**src/rtl/bldc_pkg.sv**
```systemverilog
// Shared BLDC definitions: hall six-step sequence, direction encoding and default gate length.
// Used by the speed meter and the commutation logic.
package bldc_pkg;

  localparam int unsigned GateCyclesDefault = 50000;

  typedef logic [2:0] hall_code_t;

  // Forward rotation visits HallS0 -> HallS5 and wraps back to HallS0
  localparam hall_code_t HallS0 = 3'b001;
  localparam hall_code_t HallS1 = 3'b011;
  localparam hall_code_t HallS2 = 3'b010;
  localparam hall_code_t HallS3 = 3'b110;
  localparam hall_code_t HallS4 = 3'b100;
  localparam hall_code_t HallS5 = 3'b101;

  typedef enum logic {
    DirFwd = 1'b0,
    DirRev = 1'b1
  } dir_e;

  function automatic logic hall_legal(input hall_code_t code);
    return (code != 3'b000) && (code != 3'b111);
  endfunction

  function automatic hall_code_t hall_next(input hall_code_t code);
    hall_code_t res;
    case (code)
      HallS0:  res = HallS1;
      HallS1:  res = HallS2;
      HallS2:  res = HallS3;
      HallS3:  res = HallS4;
      HallS4:  res = HallS5;
      HallS5:  res = HallS0;
      default: res = code;
    endcase
    return res;
  endfunction

  function automatic hall_code_t hall_prev(input hall_code_t code);
    hall_code_t res;
    case (code)
      HallS0:  res = HallS5;
      HallS1:  res = HallS0;
      HallS2:  res = HallS1;
      HallS3:  res = HallS2;
      HallS4:  res = HallS3;
      HallS5:  res = HallS4;
      default: res = code;
    endcase
    return res;
  endfunction

  function automatic logic [7:0] sat_u8(input logic [8:0] value);
    return (value > 9'd255) ? 8'hff : value[7:0];
  endfunction

endpackage

```
**src/rtl/hall_decode.sv**
```systemverilog
// Hall input synchronizer and step decoder: compares synchronized code hs against its
// previous value hp and flags forward/reverse steps or illegal codes/transitions.
module hall_decode
  import bldc_pkg::*;
(
  input  logic       clk,
  input  logic       rst,
  input  logic [2:0] hall,
  output logic       fwd_edge,
  output logic       rev_edge,
  output logic       bad_code
);

  hall_code_t sync1;
  hall_code_t hs;
  hall_code_t hp;

  always_ff @(posedge clk) begin
    if (rst) begin
      sync1 <= '0;
      hs    <= '0;
      hp    <= '0;
    end else begin
      sync1 <= hall;
      hs    <= sync1;
      hp    <= hs;
    end
  end

  // An illegal hp means there is no valid reference: the next legal code only reloads it.
  always_comb begin
    fwd_edge = 1'b0;
    rev_edge = 1'b0;
    bad_code = 1'b0;
    if (hs != hp) begin
      if (!hall_legal(hs)) begin
        bad_code = 1'b1;
      end else if (hall_legal(hp)) begin
        if (hs == hall_next(hp)) begin
          fwd_edge = 1'b1;
        end else if (hs == hall_prev(hp)) begin
          rev_edge = 1'b1;
        end else begin
          bad_code = 1'b1;
        end
      end
    end
  end

endmodule

```
**src/rtl/hall_speed_meter.sv**
```systemverilog
// Hall-sensor speed meter: counts valid hall edges per gate window, reports direction,
// hall errors and a stall flag after consecutive empty windows.
module hall_speed_meter
  import bldc_pkg::*;
#(
  parameter int unsigned GATE_CYCLES   = GateCyclesDefault,
  parameter int unsigned STALL_WINDOWS = 4
) (
  input  logic       CLK,
  input  logic       RST,
  input  logic       EN,
  input  logic [2:0] hall,
  output logic [7:0] current_vel,
  output logic       vel_valid,
  output logic       dir,
  output logic       hall_err,
  output logic       stall
);

  localparam int unsigned GateW = (GATE_CYCLES > 1) ? $clog2(GATE_CYCLES) : 1;
  localparam int unsigned ZeroW = (STALL_WINDOWS > 0) ? $clog2(STALL_WINDOWS + 1) : 1;
  localparam logic [GateW-1:0] GateLast = GateW'(GATE_CYCLES - 1);
  localparam logic [ZeroW-1:0] ZeroMax  = ZeroW'(STALL_WINDOWS);

  logic fwd_edge;
  logic rev_edge;
  logic bad_code;

  hall_decode u_hall_decode (
    .clk      (CLK),
    .rst      (RST),
    .hall     (hall),
    .fwd_edge (fwd_edge),
    .rev_edge (rev_edge),
    .bad_code (bad_code)
  );

  logic [GateW-1:0] gate_cnt;
  logic [8:0]       edge_cnt;
  logic [ZeroW-1:0] zero_cnt;

  logic             valid_edge;
  logic             terminal;
  logic [8:0]       edge_inc;
  logic [ZeroW-1:0] zero_next;

  always_comb begin
    valid_edge = fwd_edge | rev_edge;
    terminal   = (gate_cnt == GateLast);
    edge_inc   = (edge_cnt == 9'd511) ? edge_cnt : edge_cnt + 9'd1;
    if (edge_cnt != '0) begin
      zero_next = '0;
    end else if (zero_cnt == ZeroMax) begin
      zero_next = zero_cnt;
    end else begin
      zero_next = zero_cnt + ZeroW'(1);
    end
  end

  always_ff @(posedge CLK) begin
    if (RST) begin
      gate_cnt    <= '0;
      edge_cnt    <= '0;
      zero_cnt    <= '0;
      current_vel <= '0;
      vel_valid   <= 1'b0;
      dir         <= DirFwd;
      hall_err    <= 1'b0;
      stall       <= 1'b0;
    end else if (!EN) begin
      gate_cnt  <= '0;
      edge_cnt  <= '0;
      vel_valid <= 1'b0;
      hall_err  <= 1'b0;
    end else begin
      vel_valid <= terminal;
      hall_err  <= bad_code;
      if (valid_edge) begin
        dir <= rev_edge ? DirRev : DirFwd;
      end
      if (terminal) begin
        gate_cnt    <= '0;
        current_vel <= sat_u8(edge_cnt);
        // An edge on the terminal cycle belongs to the window that starts now
        edge_cnt    <= {8'd0, valid_edge};
        zero_cnt    <= zero_next;
      end else begin
        gate_cnt <= gate_cnt + GateW'(1);
        if (valid_edge) begin
          edge_cnt <= edge_inc;
        end
      end
      if (valid_edge) begin
        stall <= 1'b0;
      end else if (terminal && (zero_next == ZeroMax)) begin
        stall <= 1'b1;
      end
    end
  end

endmodule

```
**config.mk**
```make
export PLATFORM = ihp-sg13g2
export DESIGN_NAME = hall_speed_meter
export DESIGN_NICKNAME = d
export VERILOG_FILES = /design/src/rtl/bldc_pkg.sv /design/src/rtl/hall_decode.sv /design/src/rtl/hall_speed_meter.sv
export SDC_FILE = /design/constraint.sdc
export NUM_CORES = 1
export LEC_CHECK = 0
export BUFFER_PORTS_ARGS = -buffer_cell sg13g2_buf_2
export CORE_UTILIZATION = 60
export DETAILED_ROUTE_END_ITERATION = 10
export PLACE_DENSITY = 0.94
export SETUP_SLACK_MARGIN = 0.3
export SLEW_MARGIN = 25
export SYNTH_ARGS = -nofsm -noshare
export SYNTH_HDL_FRONTEND = slang
export SYNTH_SLANG_ARGS = --single-unit
```
**constraint.sdc**
```tcl
create_clock -name CLK -period 2 [get_ports CLK]
set_input_delay 0.4 -clock CLK [delete_from_list [all_inputs] [get_ports CLK]]
set_output_delay 0.4 -clock CLK [all_outputs]
set_load 0.03 [all_outputs]
```
# Yosys cells after proc, flatten, opt, wreduce, memory -nomap -nowiden
# Index checks and enable logic that the tools add are counted.
[totals]
reg_bits = 49
word_cells = 83
[classes]
add_sub_neg = 3
eq_ne = 16
reduce_logical = 16
mux = 31
bitwise = 4
magnitude_cmp = 1
[op_table]
columns = ["operator", "count"]
rows = [
  ["$pmux 3 s6", 2],
  ["$mux 3", 9],
  ["$mux 1", 19],
  ["$add 16x1->16 const B", 1],
  ["$eq 16x16->1 const B", 1],
  ["$eq 3x3->1 const B", 5],
  ["$reduce_and 2->1", 5],
  ["$add 9x1->9 const B", 1],
  ["$eq 9x9->1 const B", 1],
  ["$gt 9x8->1 const B", 1],
  ["$reduce_bool 9->1", 1],
  ["$mux 8", 1],
  ["$eq 3x2->1 const B", 2],
  ["$eq 3x3->1", 2],
  ["$ne 3x3->1 const B", 2],
  ["$reduce_bool 3->1", 2],
  ["$reduce_or 3->1", 2],
  ["$reduce_bool 2->1", 2],
  ["$add 3x1->3 const B", 1],
  ["$eq 3x1->1 const B", 1],
  ["$logic_and 1x1->1", 3],
  ["$ne 3x3->1", 1],
  ["$not 1->1", 3],
  ["$ne 2x2->1 const B", 1],
  ["2 further kinds", 2],
]

# Depth between registers and ports, before layout
# Gate-level depths: netlist of run 1.
[depth]
ltp_word = 19
depth_mapped = 8

# Hierarchy
# From an unflattened synthesis of run 1, not the netlist that was laid out.
[unflattened]
cells_unflattened = 258
area_unflattened_um2 = 4459.6
[by_module_without_submodules]
columns = ["module", "area_each_um2", "cells_per_inst", "instances", "seq_area_each_um2"]
rows = [
  ["hall_speed_meter", 3494.5, 201, 1, 1959.6],
  ["hall_decode", 965.1, 57, 1, 440.9],
]

# Worst setup path after synthesis of run 1
# No wires, ideal clock.
[synth_path]
path_type = "register -> register"
startpoint = "register gate_cnt[0]"
endpoint = "register gate_cnt[15]"
period_less_slack_ns = 1.214
path_slack_ns = 0.786
required_time_ns = 1.880
stages_incl_launch_ff = 8
arrival_ns = 1.094
setup_ns = 0.120
path_cell_list = "dfrbpq_1 nand4_1 buf_4 nor4_2 and4_1 nand3_1 xor2_1 nor2_2"
[synth_between]
elab_chain_cells = 2
elab_cells_between_ends = 3
[synth_lines]
columns = ["item", "line", "source"]
rows = [
  ["start, declared", "hall_speed_meter.sv:38", "logic [GateW-1:0] gate_cnt;"],
  ["start signal, assigned", "hall_speed_meter.sv:88", "gate_cnt <= gate_cnt + GateW'(1);"],
  ["parallel branches: the longest is 2 deep, another holds $add 16x1->16", "--", ""],
]
# Several ways; the timed one is not identified.
# A chain may end at the register's enable or synchronous reset.

# Worst setup path in the final report of run 1
[layout_path]
startpoint = "register u_hall_decode.hp[0]"
endpoint = "register edge_cnt[3]"
[layout_between]
elab_chain_cells = 14
elab_cells_between_ends = 32
[layout_lines]
columns = ["item", "line", "source"]
rows = [
  ["start, declared", "hall_decode.sv:16", "hall_code_t hp;"],
  ["start signal, assigned", "hall_decode.sv:26", "hp <= hs;"],
  ["$eq 3x3->1, or another cell as far along", "bldc_pkg.sv:28, bldc_pkg.sv:42", ""],
  ["$pmux 3 s6", "bldc_pkg.sv:42", "case (code)"],
  ["$mux 3", "hall_decode.sv:39", "if (hs == hall_next(hp)) begin"],
  ["$mux 3", "hall_decode.sv:38", "end else if (hall_legal(hp)) begin"],
  ["$mux 3", "hall_decode.sv:36", "if (!hall_legal(hs)) begin"],
  ["$mux 3", "hall_decode.sv:35", "if (hs != hp) begin"],
  ["$eq 3x3->1", "hall_decode.sv:41", "end else if (hs == hall_prev(hp)) begin"],
  ["$mux 1", "hall_decode.sv:41", ""],
  ["$mux 1", "hall_decode.sv:39", ""],
  ["$mux 1", "hall_decode.sv:38", ""],
  ["$mux 1", "hall_decode.sv:36", ""],
  ["$mux 1", "hall_decode.sv:35", ""],
  ["$or 1x1->1 (*)", "hall_speed_meter.sv:48", "valid_edge = fwd_edge | rev_edge;"],
  ["$reduce_and 2->1 (no source line) (*)", "--", ""],
  ["end signal, assigned", "hall_speed_meter.sv:85", "edge_cnt <= {8'd0, valid_edge};"],
  ["end signal, assigned", "hall_speed_meter.sv:90", "edge_cnt <= edge_inc;"],
  ["end, declared", "hall_speed_meter.sv:39", "logic [8:0] edge_cnt;"],
]
# Mark *: on every way between the ends. The rest lies on a longest branch, timed or not. The select of a mux whose other input is x is not followed.

==> metrics.txt, run 1 <==
share of cells above drive strength 1=0.07874; Post-CTS Hold Buffers=0; HPWL Detailed=5542 microns; tap cells=0; peak supply drop=approximately 0.0026 V; # DRC=0; Slew Limit Fails=0; Static Leak=167.7 nW; clock tree buffer depth=2; Final Hold Vio Count=0; Worst Skew=3.943 ps; H-tree depth=3; CTS tree=built; area grow syn2layout=13.76%; Cells after Synth=around 300; CTS-repair resized insts=0; period utilization=0.7384; GPL Wtd Cong=0.4665; CTS root buffer=buf_4; flops & latches, synth=49; Port-buffer cells=17; core area=7720 sq um; aggregate global routing overflow=0; vias in the first global route=2103; die height=124.5 microns; post-route setup slack=523.3 ps; vias per inst=5.627; crit path DAT=1590 ps; Worst-Margin Slew=495.3 ps; Slew HR=0.8025; total track usage=0.06756; Clock Latency Late Sink=230 ps; largest net degree at the start of global routing=9; WL final=between 7000 and 8000 microns; max-fanout violation count=0; Sink Count=49; first-pass GRT wire length=11990 microns; # IOs=18; Crit Path Category=reg2reg; fmax=677.2 MHz; Worst EP required=2120 ps; design area=5461 sq um; pwr/cell area=329.5 nW/um^2; critical path fanouts, max=7; crit path capture type=flip-flop; DR iter-0 viols=81; status=finished, final reports clean; CTS buffer count=9; register area=2400 sq um; Multi-input gate area=2165 sq um; Post-Syn Area=4801 sq um; antenna cells=0; pre-CTS setup slack=411.2 ps; Syn. warnings=1; via count=2144; DIE AREA=15490 sq um; Final TNS setup=0 ps; Starting Density=0.6219; sequential fraction of the synthesis area=0.5000; # setup viols final=0; unrepaired setup endpoints after global routing=false; Pre-antenna DRT Iters=4; Routed Antenna Nets=0; DR WL/cell=18.91 microns; worst hold path type=reg2reg; CP Launch Type=flip-flop; Cell variety after synth=31; final worst path period need=1477 ps; Die Span X=124.5 microns; # fillers=346; final core occ=0.7074; maxcap violations=0; antenna violations before repair=0; Syn Area/Cell=between 15 and 20 sq um; Reg clk slew, reported paths=50 ps; Final #Nets=382; FP Rows=23; dpl cell area=~5300 sq um
-- state kept, by name, summed over array words and instances, names as in the netlist --
| name | cells |
|---|---|
| current_vel | 8 |
| dir | 1 |
| edge_cnt | 9 |
| gate_cnt | 16 |
| hall_err | 1 |
| stall | 1 |
| u_hall_decode.hp | 3 |
| u_hall_decode.hs | 3 |
| u_hall_decode.sync1 | 3 |
| vel_valid | 1 |
| zero_cnt | 3 |
-- cells by family after synthesis --
group,Yosys count,share of synthesized area
AOI/OAI and AO/OA,48,0.09787
xor gates and xnor gates,21,0.06349
buffers and inverters,28,0.04762
DFF,49,0.5000
muxes,2,0.007559
other,1,0.001512
and+or+nand+nor,148,0.2819
-- repair_timing --
item                                    in CTS  in global routing
setup buffers                                0                  4
endpoints found under the hold margin        0                  0
endpoints found under the setup margin       0                 11
-- area by class of cell --
class | count | share of cell area
sequential | 49 | 0.4395
inverter | 8 | 0.007973
tie | 49 | 0.06512
multi-input combinational | 219 | 0.3963
clock buffer | 9 | 0.02392
timing repair buffer | 40 | 0.06013
clock inverter | 7 | 0.006977
-- metrics by stage --
step	total power, mW	hold slack (ps)	instances
6_report	1.799	260.7	381
5_1_grt	1.859	264.5	381
4_1_cts	1.810	261.2	377
3_5_place_dp	1.424	247.8	361
3_3_place_gp	1.422	248.3	361
2_1_floorplan	1.409	246.4	345
-- per-layer routing --
metal | GRT usage | up-vias | wire length, microns
Metal2 | 0.1778 | 932 | 4046
Metal5 | 0 | - | 41
Metal1 | - | 1172 | -
Metal4 | 0.001820 | 5 | 164
Metal3 | 0.1007 | 35 | 2951
-- synthesized netlist by cell type --
cell type	number	area (sq um)
a21o_1	4	50.80
a21oi_1	25	226.8
a221oi_1	3	43.55
a22oi_1	2	21.70
and2_1	9	81.65
and3_1	1	12.70
and4_1	3	43.55
buf_1	10	72.58
buf_2	6	54.43
buf_4	4	58.06
dfrbpq_1	49	2400
inv_1	8	43.55
mux2_1	2	36.29
nand2_1	16	116.1
nand2_2	1	10.89
nand2b_1	2	18.14
nand3_1	12	108.9
nand3b_1	7	88.91
nand4_1	5	54.43
nor2_1	35	254.0
nor2_2	1	10.89
nor2b_1	18	163.3
nor3_1	23	208.7
nor4_1	4	43.55
nor4_2	1	21.77
o21ai_1	14	127.0
or2_1	3	27.22
or3_1	7	88.91
tiehi	1	7.258
xnor2_1	11	159.7
xor2_1	10	145.2
-- worst paths after layout --
| check | cells past startpoint | endpoint | slack [ps] | from |
|---|---|---|---|---|
| max | 7 | edge_cnt[3]$_SDFFE_PP0P_ | 520 | u_hall_decode.hp[0]$_SDFF_PP0_ |
| min | 1 | u_hall_decode.hs[0]$_SDFF_PP0_ | 260 | u_hall_decode.sync1[0]$_SDFF_PP0_ |
| max reg2reg | 7 | edge_cnt[3]$_SDFFE_PP0P_ | 520 | u_hall_decode.hp[0]$_SDFF_PP0_ |
| min reg2reg | 1 | u_hall_decode.hs[0]$_SDFF_PP0_ | 260 | u_hall_decode.sync1[0]$_SDFF_PP0_ |
-- power by group --
| group | internal [mW] | total [mW] | switching [mW] |
|---|---|---|---|
| combinational | 0.0255 | 0.0699 | 0.0443 |
| sequential | 1.33 | 1.34 | 0.00618 |
| clock | 0.176 | 0.390 | 0.214 |
-- cell usage in the layout, fill, tap and decap left out --
cell type and instances:
a22oi_1 2, buf_4 10, or2_1 3, nor2_1 35, dfrbpq_1 49, a21oi_1 25, nor3_1 23, nand2b_1 2
nand4_1 5, a221oi_1 3, mux2_1 2, o21ai_1 14, or3_1 7, and3_1 1, nor4_1 4, xor2_1 10
nor2_2 1, and2_1 9, nand3_1 12, nand3b_1 7, tiehi 49, xnor2_1 11, nor4_2 1, inv_1 15
nand2_2 1, buf_2 17, buf_1 22, nor2b_1 18, and4_1 3, nand2_1 16, a21o_1 4
-- worst max-delay path: stages, from the launching register on --
cell,delay [ps]
dfrbpq_1,250
nor2b_1,220
a22oi_1,110
nor3_1,140
or3_1,200
buf_1,140
and3_1,140
mux2_1,160
No activity file was read; power rests on OpenSTA's default activity.
==> run 2: changes to the inputs <==
--- a/config.mk
+++ b/config.mk
@@ -5,10 +5,11 @@
 export SDC_FILE = /design/constraint.sdc
 export NUM_CORES = 1
 export LEC_CHECK = 0
+export ABC_AREA = 1
 export BUFFER_PORTS_ARGS = -buffer_cell sg13g2_buf_2
-export CORE_UTILIZATION = 60
+export CORE_UTILIZATION = 53
 export DETAILED_ROUTE_END_ITERATION = 10
-export PLACE_DENSITY = 0.94
+export PLACE_DENSITY = 0.89
 export SETUP_SLACK_MARGIN = 0.3
 export SLEW_MARGIN = 25
 export SYNTH_ARGS = -nofsm -noshare
==> constraint.sdc (replaced) <==
create_clock -name CLK -period 1.25 [get_ports CLK]
set_input_delay 0.25 -clock CLK [delete_from_list [all_inputs] [get_ports CLK]]
set_output_delay 0.25 -clock CLK [all_outputs]
set_load 0.03 [all_outputs]
==> metrics.txt, run 2 <==
Worst-Margin Slew=224.7 ps; CTS buffer count=9; WL final=9281 microns; largest net degree at the start of global routing=9; leading register cell type out of synthesis=dfrbpq_1; die height=roughly 130 microns; period utilization=1.190; synth cell count leaders=49 x dfrbpq_1, 40 x nor2_1, 32 x inv_1, 32 x nand2_1, 24 x a21oi_1; main combinational cell family by area after synthesis=simple AND/OR/NAND/NOR gates; Worst EP required=1350 ps; Non-Filler Instances=450; pre-CTS setup slack=-146.5 ps; WL Metal2=approximately 5200 microns; count leader, synth=dfrbpq_1; unrepaired setup endpoints after global routing=true; vias per inst=5.520; area grow syn2layout=39.32%; Sink Count=49; XOR/XNOR share of the synthesized area=0.03287; post-route setup slack=-237.0 ps; Overall Power=3.046 mW; peak supply drop=between 0.006 and 0.007 V; core area=7887 sq um; Final TNS setup=-4192 ps; share of the synthesized area in the top cell type=0.5436; flops & latches, synth=49; final core occ=0.7801; DR WL Metal3=3162 microns; Final Hold Vio Count=0; Syn Area/Cell=around 16 sq um; Routed Antenna Nets=0; # setup viols final=38; CTS root buffer=buf_4; Syn. warnings=1; fmax=672.5 MHz; total track usage=0.07859; Die Span X=126.3 microns; Cell variety after synth=28; highest metal used=Metal4; simple-gate area share of the yosys netlist=0.2712; CP Launch Type=flip-flop; Cells after Synth=283; failing checks=setup timing; H-tree depth=3; crit path capture type=flip-flop; Reg clk slew, reported paths=50 ps; critical path fanouts, max=5; Port-buffer cells=17; top cells by area, synth=dfrbpq_1 54%, nor2_1 6.6%, nand2_1 5.3%, a21oi_1 4.9%, nor3_1 4.1%; HPWL Detailed=5734 microns; cell taking the most area after synthesis=dfrbpq_1; Static Leak=149.2 nW; DIE AREA=15950 sq um; post-synthesis mux area share=0; Regs by FF count=gate_cnt: 16 flops, edge_cnt: 9 flops, current_vel: 8 flops; maxcap violations=0; post-synthesis compound-gate area fraction=0.1023; FP Rows=23; DR WL/cell=between 20 and 25 microns; # IOs=18; final worst path period need=between 1000 and 1500 ps; max FFs per register=16; GPL Wtd Cong=~0.45; status=finished with violations; antenna violations before repair=0; Starting Density=0.5599; Final #Nets=about 450; Post-Syn Area=4416 sq um; Pre-antenna DRT Iters=4; commonest non-fill, non-tap cells in the layout=71 x buf_1, 49 x tiehi, 44 x dfrbpq_1; share of cells above drive strength 1=0.2644; Worst Skew=8.982 ps; Slew HR=0.9104; # DRC=0; Slew Limit Fails=0; aggregate global routing overflow=0; antenna cells=0; pwr/cell area=495.0 nW/um^2; Post-CTS Hold Buffers=0; vias in the first global route=2254; tap cells=0; Largest Register=gate_cnt; via count=between 2000 and 2500; DR iter-0 viols=216; Clock Latency Late Sink=between 200 and 250 ps; Placed Cells=slightly below 400; first-pass GRT wire length=13870 microns; Crit Path Category=reg2reg; most common cell after layout, fill and taps aside=buf_1; Metal4 routed WL=about 870 microns; crit path DAT=1590 ps; CTS tree=built; sequential fraction of the synthesis area=0.5436; clock tree buffer depth=2; max-fanout violation count=0; worst hold path type=in2reg
run 2: cell types whose count changed after synthesis, moves of 7 or more:
cell,previous run,this run
and2_1,9,2
inv_1,8,32
nand2_1,16,32
nor2b_1,18,10
or3_1,7,0
xor2_1,10,1
run 2: layer usage:
metal	up-vias	GRT usage
Metal1	1257	-
Metal2	1092	0.2326
Metal3	135	0.09527
Metal4	0	0.005088
Metal5	-	0
run 2: worst paths after layout:
check / start / to / slack [ps] / cells past startpoint
setup / recovery: u_hall_decode.hp[0]$_SDFF_PP0_ / edge_cnt[6]$_SDFFE_PP0P_ / -240 / 11
hold / removal: hall[2] / u_hall_decode.sync1[2]$_SDFF_PP0_ / 160 / 2
setup reg to reg: u_hall_decode.hp[0]$_SDFF_PP0_ / edge_cnt[6]$_SDFFE_PP0P_ / -240 / 11
hold reg to reg: u_hall_decode.sync1[1]$_SDFF_PP0_ / u_hall_decode.hs[1]$_SDFF_PP0_ / 260 / 1
run 2: layout make-up:
cell class,count,area [sq um]
clock inverter,7,38.10
fill,310,1735
sequential,49,2410
clock buffer,9,130.6
timing repair buffer,107,965.3
tie,49,355.6
inverter,33,199.6
multi-input combinational,196,2054
run 2: per-stage QoR:
stage / hold WS [ps] / area (sq um)
6_report: 163.5 / 6153
5_1_grt: 126.2 / 6153
4_1_cts: 152.7 / 5870
3_5_place_dp: 251.9 / 5333
3_3_place_gp: 247.7 / 5333
2_1_floorplan: 246.4 / 4819
run 2: cell families (layout without fill, tap and decap cells):
logic type	Yosys count	count (layout)
AO/OA/AOI/OAI	48	48
XOR/XNOR	10	10
buffers and inverters	37	156
flip-flops	49	49
other	1	49
AND/OR/NAND/NOR	138	138
run 2: worst max-delay path: stages, from the launching register on:
cell      delay [ps]
dfrbpq_2         220
inv_4             40
o21ai_1          140
nand2_2          100
xnor2_1           90
nand3_1          140
nand2_1           80
o21ai_1          100
nor2_2           140
buf_2            130
nand2_1           70
a21oi_1           80
run 2: power by group:
| part | switching, mW | internal [mW] | total [mW] |
|---|---|---|---|
| Combinational | 0.153 | 0.104 | 0.257 |
| Clock | 0.359 | 0.282 | 0.641 |
| Sequential | 0.00857 | 2.14 | 2.15 |
| Total | 0.520 | 2.52 | 3.05 |
run 2: what timing repair did:
action / in CTS / in global routing
pin swaps: 16 / 23
endpoints found under the setup margin: 40 / 40
setup buffers: 26 / 13
gates resized for setup: 38 / 32
==> run 3: changes to the inputs <==
--- a/config.mk
+++ b/config.mk
@@ -10,8 +10,11 @@
 export CORE_UTILIZATION = 53
 export DETAILED_ROUTE_END_ITERATION = 10
 export PLACE_DENSITY = 0.89
+export RECOVER_POWER = 50
+export REMOVE_ABC_BUFFERS = 1
 export SETUP_SLACK_MARGIN = 0.3
 export SLEW_MARGIN = 25
 export SYNTH_ARGS = -nofsm -noshare
 export SYNTH_HDL_FRONTEND = slang
+export SYNTH_HIERARCHICAL = 1
 export SYNTH_SLANG_ARGS = --single-unit
==> metrics.txt, run 3 <==
Final Hold Vio Count=0; Clk pwr share=0.211; DR iter-0 viols=~140; post-route setup slack=-177.5 ps; max-fanout violation count=0; CP Launch Type=flip-flop; Worst EP required=1360 ps; FP Rows=23; maxcap violations=0; clock tree buffer depth=2; Slowest cell on crit path=dfrbpq_2; leading register cell type out of synthesis=dfrbpq_1; Syn Area/Cell=15.35 sq um; aggregate global routing overflow=0; # fillers=319; Pre-antenna DRT Iters=4; CTS buffer count=9; largest net degree at the start of global routing=9; core area=between 7000 and 8000 sq um; Largest Register=gate_cnt; die height=126.2 microns; Worst-Margin Slew=roughly 230 ps; Cells after Synth=~290; flops & latches, synth=49; Port-buffer cells=17; # IOs=18; Regs by FF count=gate_cnt: 16 flops, edge_cnt: 9 flops, current_vel: 8 flops; Post-CTS Hold Buffers=0; DIE AREA=15920 sq um; status=finished with violations; max FFs per register=16; net switching power=481.2 uW; Slew HR=0.9099; # setup viols final=24; register area=2411 sq um; top cells by area, synth=dfrbpq_1 54%, nor2_1 7.1%, nor3_1 6.2%, inv_1 4.4%, nand2_1 4.3%; final core occ=0.7499; critical path fanouts, max=4; Syn. warnings=4; tap cells=0; H-tree depth=3; failing checks=setup timing; CTS root buffer=buf_4; crit path DAT=1540 ps; Starting Density=0.5585; peak supply drop=0.003383 V; period utilization=1.142; Worst Skew=5.260 ps; pwr/cell area=504.3 nW/um^2; Cell variety after synth=24; Static Leak=163.5 nW; synth cell count leaders=49 x dfrbpq_1, 43 x nor2_1, 36 x inv_1; Final TNS setup=-2128 ps; area grow syn2layout=34.27%; total track usage=0.07471; Routed Antenna Nets=0; most common cell after layout, fill and taps aside=buf_1; dpl cell area=about 5200 sq um; vias in the first global route=2155; Reg clk slew, reported paths=50 ps; Reg power frac=0.720; Comb pwr share=0.069; count leader, synth=dfrbpq_1; sequential fraction of the synthesis area=0.5449; Multi-input gate area=1925 sq um; WL final=between 9000 and 10000 microns; switch share=0.1613; Most common cell on crit path=nand2_2; unrepaired setup endpoints after global routing=true; Post-Syn Area=4405 sq um; vias per inst=5.514; via count=2371; Final #Nets=431; worst hold path type=in2reg; cell taking the most area after synthesis=dfrbpq_1; fmax=about 700 MHz; crit path capture type=flip-flop; # DRC=0; final worst path period need=1427 ps; critical path, cell by cell=inv_4, buf_8, nand2_2, nand2_2, xnor2_1, nand3_1, nor2b_2, nor2_2, buf_2, inv_4, nand2_2, nand2_1, and2_1, nor3_1; Crit Path Category=reg2reg; share of the synthesized area in the top cell type=0.5449; antenna violations before repair=0; Int Power=2.501 mW; CTS tree=built; design area=5915 sq um; Sink Count=49; share of cells above drive strength 1=0.2535; antenna cells=0; HPWL Detailed=5868 microns; DR WL/cell=20.95 microns; first-pass GRT wire length=13360 microns; Clock Latency Late Sink=~230 ps; CP peak stage delay=230 ps; Slew Limit Fails=0; Die Span X=126.2 microns; commonest non-fill, non-tap cells in the layout=58 x buf_1, 49 x tiehi, 43 x dfrbpq_1; GPL Wtd Cong=0.4480
run 3: cell count changes in the layout (fill, tap and decap cells not counted), sizes merged, moves of 3 or more:
| cell | change |
|---|---|
| buf | -21 |
| a21oi | -15 |
| nor3 | +9 |
| inv | +6 |
| nand3 | +6 |
| xnor2 | -6 |
| nand2b | -5 |
| a21o | -3 |
| nor2b | +3 |
run 3: kinds of logic (layout without fill, tap and decap cells):
logic type	count (synthesis)	in the layout	share of synthesized area
AOI/OAI and AO/OA	32	32	0.06877
xor gates and xnor gates	4	4	0.01318
buffers and inverters	45	141	0.06343
DFF	49	49	0.5449
other	2	49	0.003295
and+or+nand+nor	155	155	0.3064
run 3: layout make-up:
cell class | count | area share
Inverter | 39 | 0.04325
Timing Repair Buffer | 86 | 0.1350
Tie cell | 49 | 0.06012
Clock buffer | 9 | 0.02209
Clock inverter | 7 | 0.006442
Multi-Input combinational cell | 191 | 0.3255
Sequential cell | 49 | 0.4077
run 3: path summary, 6_finish.rpt:
kind,start,end,slack [ps],depth (start not counted)
setup / recovery,u_hall_decode/hp[1]$_SDFF_PP0_,stall$_SDFFE_PP0P_,-180,14
hold / removal,hall[0],u_hall_decode/sync1[0]$_SDFF_PP0_,160,2
setup reg to reg,u_hall_decode/hp[1]$_SDFF_PP0_,stall$_SDFFE_PP0P_,-180,14
hold reg to reg,u_hall_decode/sync1[0]$_SDFF_PP0_,u_hall_decode/hs[0]$_SDFF_PP0_,260,1
run 3: per-stage QoR:
stage	hold slack, ps	power (mW)	worst slack, ps	instances
6_report	164.3	2.983	-177.5	430
5_1_grt	129.7	3.087	-314.5	430
4_1_cts	158.3	2.960	-129.7	419
3_5_place_dp	252.5	2.325	-208.8	388
3_3_place_gp	247.1	2.318	-118.3	388
2_1_floorplan	243.2	2.267	-149.1	328
run 3: timing repair:
action | in CTS | in global routing
resized for setup | 35 | 42
setup buffers | 15 | 11
pin swaps | 12 | 22
endpoints found under the setup margin | 38 | 39
run 3: power by group through the flow:
stage	Clock, mW	Sequential, mW	Combinational [mW]
2_1_floorplan	0	2.18	0.0885
3_3_place_gp	0	2.17	0.144
3_5_place_dp	0	2.18	0.150
4_1_cts	0.645	2.15	0.170
5_1_grt	0.717	2.15	0.224
6_report	0.630	2.15	0.204
run 3: worst max-delay path, delay by kind of cell, from the launching register on:
| kind | cells | cell delay (ps) |
|---|---|---|
| buf+inv | 4 | 240 |
| xor+xnor | 1 | 90 |
| simple gates | 9 | 740 |
| flops | 1 | 230 |
run 3: layer usage:
metal | routed length, microns | GRT usage | vias up
Metal3 | 3127 | 0.09279 | 110
Metal5 | 0 | 0 | -
Metal1 | - | - | 1216
Metal2 | 5291 | 0.2194 | 1045
Metal4 | 591 | 0.003592 | 0
